[config.mk]
export PLATFORM = ihp-sg13g2
export DESIGN_NAME = imm_ext_pipe
export DESIGN_NICKNAME = d
export VERILOG_FILES = /design/src/rtl/imm_pkg.sv /design/src/rtl/imm_format.sv /design/src/rtl/imm_ext_pipe.sv
export SDC_FILE = /design/constraint.sdc
export NUM_CORES = 1
export LEC_CHECK = 0
export BUFFER_PORTS_ARGS = -buffer_cell sg13g2_buf_2
export CAP_MARGIN = 40
export CORE_AREA = 20 20 92 113
export DETAILED_ROUTE_END_ITERATION = 8
export DIE_AREA = 0 0 112 133
export GPL_TIMING_DRIVEN = 0
export PLACE_DENSITY_LB_ADDON = 0.25
export SYNTH_ARGS = -nofsm -noshare
export SYNTH_HDL_FRONTEND = slang
export SYNTH_SLANG_ARGS = --single-unit
export TNS_END_PERCENT = 30
[constraint.sdc]
create_clock -name clk -period 1.3 [get_ports clk]
set_input_delay 0.26 -clock clk [delete_from_list [all_inputs] [get_ports clk]]
set_output_delay 0.26 -clock clk [all_outputs]
set_load 0.05 [all_outputs]
[src/rtl/imm_pkg.sv]
// Shared immediate-format codes and helpers for the decode/controller slice.
package imm_pkg;

    typedef enum logic [2:0] {
        I_T   = 3'd0,
        S_T   = 3'd1,
        B_T   = 3'd2,
        J_T   = 3'd3,
        U_T   = 3'd4,
        Z_T   = 3'd5,
        SH_T  = 3'd6,
        RSV_T = 3'd7
    } imm_src_e;

    // Width of the instruction field carried on the request: instr[31:7].
    localparam int unsigned DATA_W = 25;

    function automatic logic [63:0] sext32(input logic [31:0] v);
        return {{32{v[31]}}, v};
    endfunction

endpackage

[src/rtl/imm_format.sv]
// Combinational immediate extraction and sign/zero extension for RISC-V formats.
module imm_format
    import imm_pkg::*;
#(
    parameter int XLEN = 32
) (
    input  logic [2:0]        imm_src,
    input  logic [DATA_W-1:0] data,
    output logic [XLEN-1:0]   imm,
    output logic              illegal
);

    // Indexed with true instruction bit numbers so the cases read like the ISA manual.
    logic [31:7] instr;
    logic [5:0]  shamt;

    assign instr = data;

    always_comb begin
        shamt   = (XLEN == 64) ? instr[25:20] : {1'b0, instr[24:20]};
        imm     = '0;
        illegal = 1'b0;
        case (imm_src_e'(imm_src))
            I_T:  imm = XLEN'(sext32({{20{instr[31]}}, instr[31:20]}));
            S_T:  imm = XLEN'(sext32({{20{instr[31]}}, instr[31:25], instr[11:7]}));
            B_T:  imm = XLEN'(sext32({{20{instr[31]}}, instr[7], instr[30:25],
                                      instr[11:8], 1'b0}));
            J_T:  imm = XLEN'(sext32({{12{instr[31]}}, instr[19:12], instr[20],
                                      instr[30:21], 1'b0}));
            U_T:  imm = XLEN'(sext32({instr[31:12], 12'b0}));
            Z_T:  imm = XLEN'(instr[19:15]);
            SH_T: imm = XLEN'(shamt);
            default: begin
                imm     = '0;
                illegal = 1'b1;
            end
        endcase
    end

endmodule

[src/rtl/imm_ext_pipe.sv]
// Immediate extender with a valid/ready pipeline of 1 or 2 register stages.
module imm_ext_pipe
    import imm_pkg::*;
#(
    parameter int XLEN   = 32,
    parameter int STAGES = 1
) (
    input  logic              clk,
    input  logic              rst_n,
    input  logic              in_valid,
    output logic              in_ready,
    input  logic [2:0]        imm_src,
    input  logic [DATA_W-1:0] data,
    output logic              out_valid,
    input  logic              out_ready,
    output logic [XLEN-1:0]   imm_out,
    output logic              illegal
);

    logic [XLEN-1:0]   fmt_imm;
    logic              fmt_ill;

    logic [STAGES-1:0] valid_reg;
    logic [STAGES-1:0] ill_reg;
    logic [XLEN-1:0]   imm_reg [STAGES];

    logic [STAGES-1:0] load;
    logic [STAGES-1:0] up_valid;
    logic [STAGES-1:0] up_ill;
    logic [XLEN-1:0]   up_imm  [STAGES];

    imm_format #(
        .XLEN(XLEN)
    ) u_format (
        .imm_src (imm_src),
        .data    (data),
        .imm     (fmt_imm),
        .illegal (fmt_ill)
    );

    generate
        for (genvar gi = 0; gi < STAGES; gi++) begin : g_stage
            // A stage can load unless it and every stage after it is full and the sink stalls.
            assign load[gi] = out_ready | ~(&valid_reg[STAGES-1:gi]);

            if (gi == 0) begin : g_head
                assign up_valid[gi] = in_valid;
                assign up_imm[gi]   = fmt_imm;
                assign up_ill[gi]   = fmt_ill;
            end else begin : g_body
                assign up_valid[gi] = valid_reg[gi-1];
                assign up_imm[gi]   = imm_reg[gi-1];
                assign up_ill[gi]   = ill_reg[gi-1];
            end
        end
    endgenerate

    always_ff @(posedge clk) begin
        if (!rst_n) begin
            valid_reg <= '0;
            ill_reg   <= '0;
            for (int i = 0; i < STAGES; i++) begin
                imm_reg[i] <= '0;
            end
        end else begin
            for (int i = 0; i < STAGES; i++) begin
                if (load[i]) begin
                    valid_reg[i] <= up_valid[i];
                    // Payload only moves with a valid upstream, keeping the output quiet when idle.
                    if (up_valid[i]) begin
                        imm_reg[i] <= up_imm[i];
                        ill_reg[i] <= up_ill[i];
                    end
                end
            end
        end
    end

    assign in_ready  = load[0];
    assign out_valid = valid_reg[STAGES-1];
    assign imm_out   = imm_reg[STAGES-1];
    assign illegal   = ill_reg[STAGES-1];

endmodule
==> results of run 1 <==
repair_timing:
item                       CTS  global route
pin swaps                    0             0
setup endpoints to repair    8             8
gates resized for setup      2             2
layout make-up:
cell class                 instances  area, µm²  area share, %
sequential                        34       1670           38.8
multi-input combinational        124       1290           30.0
timing repair buffer              78        689           16.1
tie                               34        247           5.75
buffer                            13        140           3.25
clock buffer                       9        131           3.04
inverter                          18       99.8           2.32
clock inverter                     6       32.7          0.760
power by group through the flow:
stage	Sequential, mW	Clock, mW	Combinational [mW]
2_1_floorplan	1.59	0	0.140
3_3_place_gp	1.50	0	0.326
3_5_place_dp	1.51	0	0.340
4_1_cts	1.49	0.535	0.342
5_1_grt	1.49	0.576	0.372
6_report	1.49	0.524	0.342
worst register-to-register path, delay by kind of cell (launching register included):
family	cells	stage delay, ns
and+or+nand+nor	3	0.43
buffers and inverters	2	0.23
DFF	1	0.19
AOI/OAI and AO/OA	1	0.11
per-layer routing:
metal | up-vias | GRT usage (%) | share of wire, %
Metal2 | 725 | 17.8 | 54
Metal5 | - | 0 | 0
Metal3 | 24 | 11.5 | 44
Metal4 | 0 | 0 | 1.3
Metal1 | 894 | - | -
worst paths after layout:
path | start | depth (start not counted) | end | slack, ns
worst max-delay path | imm_src[1] | 10 | imm_reg[0][18] | 0.08
worst min-delay path | rst_n | 3 | out_valid | 0.21
worst max register to register | out_valid | 6 | imm_reg[0][18] | 0.20
worst min register to register | imm_reg[0][24] | 2 | imm_reg[0][24] | 0.28
kinds of logic (layout without fill, tap and decap cells):
group	after synthesis	in the layout	synth area share, %
buf+inv	31	124	7.48
simple gates	44	44	11.5
xor+xnor	1	1	0.453
compound gates	66	66	20.9
flops	34	34	52.0
mux	13	13	7.37
other cells	1	34	0.227
metrics by stage:
step	power (mW)	setup TNS, ns	util, %
after floorplan	1.73	0	-
after global placement	1.83	0	64.7
after detailed placement	1.85	-3.55	66.3
after CTS	2.37	0	69.0
after global routing	2.44	0	69.1
final	2.36	0	69.1
layout by cell type, fill, tap and decap left out:
master    count
and2_1        3
nor2_1        1
a21o_1        5
nand2b_2      2
a21oi_1      13
buf_2        68
a21oi_2       1
mux2_1       13
nand3_1       1
buf_1        18
nand2_1      29
and4_1        1
a221oi_1      4
tiehi        34
nand2b_1      1
nor2b_1       5
inv_1        23
o21ai_1      28
buf_8         1
inv_2         1
xor2_1        1
a22oi_1      15
dfrbpq_1     34
buf_4        13
nor3_2        1
==> qor.yml, run 1 <==
run_status:
  status: "complete, no violations"
sta:
  min_period_over_period_pct: 93.5
  finalHoldViolations: 0
  drv_fanout: 0
  rsz0062_at_grt: "no"
  timing.fmax_mhz: 823
  fin_ws_ns: 0.0849
  setup_viol: 0
  min_period_ns: 1.22
  max_slew_margin_pct: 89.9
  fin_hold_ws_ns: 0.205
  fin_skew_ns: 0.00335
  finalMaxSlewViolations: 0
  worst_pin_slew_ns: 0.253
detailed_routing:
  dr.first_iter.drc_count: 105
  drt_first_pass_iters: 4
  route.metal4.wl_um: 97
  wl_per_cell_um: 22.8
  drc_errors: 0
  dr_wl_metal3_mm: 3.21
  via_count: 1643
  ant_nets: 0
  routed_wl_mm: 7.22
  via_per_inst: 5.20
  metal2_length_mm: 3.91
finish:
  fill_cells: 329
  diodes: 0
  drive_above_1_share_pct: 27.5
  final_nets: 344
  final_cells: 316
  largest_reg_flops: 32
  final_cell_area_um2: 4290
  syn_to_final_growth_pct: 34.1
power_and_ir_drop:
  power_frac_comb_pct: 14.5
  power.leakage_nw: 141
  p_clk_share_pct: 22.3
  power_frac_seq_pct: 63.2
  swShare_pct: 20.7
  power_density_nw_per_um2: 549
  intPower_mw: 1.87
  power_switching_mw: 0.487
  peakVddDrop_uv: 4590
yosys:
  yosysSeqAreaShare_pct: 52.0
  yosysUniqueCellTypes: 24
  synth_top_area_cell: "dfrbpq_1"
  ys.flop_type: "dfrbpq_1"
  syn_area_um2: 3200
  synthCells: 190
  synth_common_cells: "dfrbpq_1 (34), nand2_1 (29), o21ai_1 (28)"
  netlist_top_cells_area: "dfrbpq_1 (52%), o21ai_1 (7.9%), mux2_1 (7.4%)"
  yosysMostFrequentCell: "dfrbpq_1"
  synth_top_area_share_pct: 52.0
  yosys_warnings: 1
  ys_ff_latch: 34
  synth_area_per_cell_um2: 16.9
clocking:
  clk_latency_ns: 0.22
  cts_sinks: 34
  path_clk_slew_ns: 0.04
  cts_setup_buffers: 0
  cts_tree: "done"
  cts_made_buffers: 9
  hold_buffers: 0
  clockBufferDepth: 2
  h-tree-depth: 3
  clockRootBuffer: "buf_4"
place:
  dpl_cell_area_um2: 4120
  dp.cells: 301
  dp_hpwl_mm: 5.97
  globalplace.congestion: 0.546
  post-place-ws_ns: -0.371
  io_buffers: 64
worst_setup_path:
  crit_buf_inv: 6
  startpoint_type: "input port"
  critPathMaxFanout: 8
  critical_path_class: "input port to register"
  cp.arrival_ns: 1.32
  cp_data_required_time_ns: 1.41
  critPathMaxStageDelay_ns: 0.14
  cp-end-kind: "register"
  critical_path.top_delay_family: "buffers and inverters"
  slowest_stage: "buf_2"
  path_cells: "buf_4 -> buf_2 -> and2_1 -> buf_4 -> buf_2 -> nand2_1 -> nand2b_2 -> buf_4 -> buf_2 -> o21ai_1"
grt:
  grt_first_pass_wirelength_mm: 11.1
  overflow: 0
  grt_usage_pct: 7.13
  antenna_found_initial: 0
  grt_pass1_vias: 1742
  grt_max_degree: 9
floorplan:
  num_rows: 23
  num_io_pins: 67
  core_um2: 6220
  well_tap_count: 0
  start_util_pct: 51.5
  die_w_um: 112
  dieArea_um2: 14900
  die_height_um: 133
min_path:
  hp-class: "input port to register"
flow_run:
  cap_viol_max_count: 0
Note: power is estimated with default switching activity, not from simulation.
==> run 2, diff against run 1 <==
--- a/config.mk
+++ b/config.mk
@@ -7,9 +7,9 @@
 export LEC_CHECK = 0
 export BUFFER_PORTS_ARGS = -buffer_cell sg13g2_buf_2
 export CAP_MARGIN = 40
-export CORE_AREA = 20 20 92 113
+export CORE_AREA = 20 20 90 110
 export DETAILED_ROUTE_END_ITERATION = 8
-export DIE_AREA = 0 0 112 133
+export DIE_AREA = 0 0 110 130
 export GPL_TIMING_DRIVEN = 0
 export PLACE_DENSITY_LB_ADDON = 0.25
 export SYNTH_ARGS = -nofsm -noshare
==> constraint.sdc (replaced) <==
create_clock -name clk -period 1.4 [get_ports clk]
set_input_delay 0.28 -clock clk [delete_from_list [all_inputs] [get_ports clk]]
set_output_delay 0.28 -clock clk [all_outputs]
set_load 0.05 [all_outputs]
==> run 2 against run 1 <==
  * Clock power fell by 6.5%
  * Critical path depth did not move
  * Sequential share of layout area barely moved
==> qor.yml, run 2 (same netlist as run 1, synthesis figures left out) <==
clocking:
  clk_latency_ns: 0.23
  clockRootBuffer: "buf_4"
  cts_tree: "done"
  cts_sinks: 34
  path_clk_slew_ns: 0.04
  h-tree-depth: 3
  clockBufferDepth: 2
  cts_made_buffers: 9
  cts_setup_buffers: 0
floorplan:
  dieArea_um2: 14300
  num_io_pins: 67
  start_util_pct: 52.9
  die_height_um: 130
  num_rows: 23
  die_w_um: 110
  well_tap_count: 0
  core_um2: 6050
finish:
  fin_util_pct: 70.9
  largest_reg_flops: 32
  drive_above_1_share_pct: 27.2
  final_cell_area_um2: 4290
  layout_common_cells: "buf_2 (67), dfrbpq_1 (34), tiehi (34)"
  syn_to_final_growth_pct: 34.1
  fill_cells: 315
  layout_commonest_cell: "buf_2"
  diodes: 0
  final_nets: 344
power_and_ir_drop:
  power_switching_mw: 0.456
  power_density_nw_per_um2: 511
  peakVddDrop_uv: 5050
  p_clk_share_pct: 22.4
  power_frac_seq_pct: 63.1
  swShare_pct: 20.8
  power_frac_comb_pct: 14.5
  intPower_mw: 1.74
  power.leakage_nw: 131
sta:
  finalMaxSlewViolations: 0
  final.setup.tns_ns: 0
  timing.fmax_mhz: 749
  min_period_over_period_pct: 95.4
  fin_skew_ns: 0.00427
  min_period_ns: 1.34
  worst_pin_slew_ns: 0.250
  setup_viol: 0
  drv_fanout: 0
  rsz0062_at_grt: "no"
  max_slew_margin_pct: 90.0
  finalHoldViolations: 0
detailed_routing:
  wl_per_cell_um: 23.1
  via_per_inst: 5.21
  routed_wl_mm: 7.31
  ant_nets: 0
  drc_errors: 0
  metal2_length_mm: 4.03
  route.metal4.wl_um: 132
  dr.first_iter.drc_count: 103
  via_count: 1646
  dr_wl_metal3_mm: 3.15
  drt_first_pass_iters: 4
grt:
  antenna_found_initial: 0
  grt_pass1_vias: 1742
  overflow: 0
  grt_usage_pct: 7.51
  grt_first_pass_wirelength_mm: 11.6
  grt_max_degree: 9
run_status:
  status: "complete, no violations"
worst_setup_path:
  cp.arrival_ns: 1.44
  critical_path_class: "input port to register"
  startpoint_type: "input port"
  reg2reg_from: "out_valid"
  cp_data_required_time_ns: 1.50
  critPathMaxFanout: 8
  cp-end-kind: "register"
  crit_start: "imm_src[1]"
min_path:
  hp-class: "input port to register"
  min_from: "rst_n"
place:
  dp_hpwl_mm: 5.99
  io_buffers: 64
  globalplace.congestion: 0.544
  dpl_cell_area_um2: 4120
flow_run:
  cap_viol_max_count: 0
run 2: cell count changes in the layout (fill, tap and decap cells not counted):
cell and delta:
buf_1 +1, buf_2 -1
run 2: metal layers:
layer   part of all wire [%]  track usage [%]  vias up
Metal4                   1.8                0        0
Metal5                     0                0        -
Metal2                    55             19.6      726
Metal1                     -                -      897
Metal3                    43             11.5       23
run 2: worst max-delay path, cell delays in order:
cell and delay (ns):
buf_4 0.07, buf_1 0.17, and2_1 0.13, buf_4 0.09
buf_2 0.13, nand2_1 0.12, nand2b_2 0.09, buf_4 0.12
buf_2 0.13, o21ai_1 0.10
run 2: timing repair:
item                       in CTS  in global routing
pin swaps                       0                  0
gates cloned                    0                  0
resized for setup               1                  2
hold buffers                    0                  0
setup endpoints to repair       8                  9
run 2: power groups by stage:
stage               clock (mW)  sequential, mW  combinational, mW
detailed placement           0            1.40              0.315
global route             0.554            1.39              0.346
CTS                      0.501            1.38              0.317
floorplan                    0            1.47              0.130
finish                   0.490            1.38              0.318
global placement             0            1.40              0.302
run 2: final cells by class:
class                           instances  area (µm²)  area share [%]
Timing Repair Buffer                   78         688            16.0
Clock inverter                          6        32.7           0.761
Inverter                               18        99.8            2.32
Buffer                                 13         140            3.25
Multi-Input combinational cell        124        1290            30.1
Tie cell                               34         247            5.75
Sequential cell                        34        1670            38.8
Clock buffer                            9         131            3.04
run 2: worst paths after layout:
check             depth (start not counted)  slack (ns)        endpoint
setup / recovery                         10        0.06  imm_reg[0][12]
hold / removal                            3        0.22       out_valid
setup reg to reg                          6        0.22  imm_reg[0][12]
hold reg to reg                           2        0.28  imm_reg[0][13]
run 2: stage by stage:
step	total power, mW	cells	hold WS, ns	setup WS [ns]
global placement	1.70	287	0.271	0.178
detailed placement	1.71	301	0.275	-0.304
global route	2.28	316	0.212	0.0107
finish	2.19	316	0.220	0.0641
CTS	2.20	316	0.213	0.0181
floorplan	1.60	223	0.359	0.247
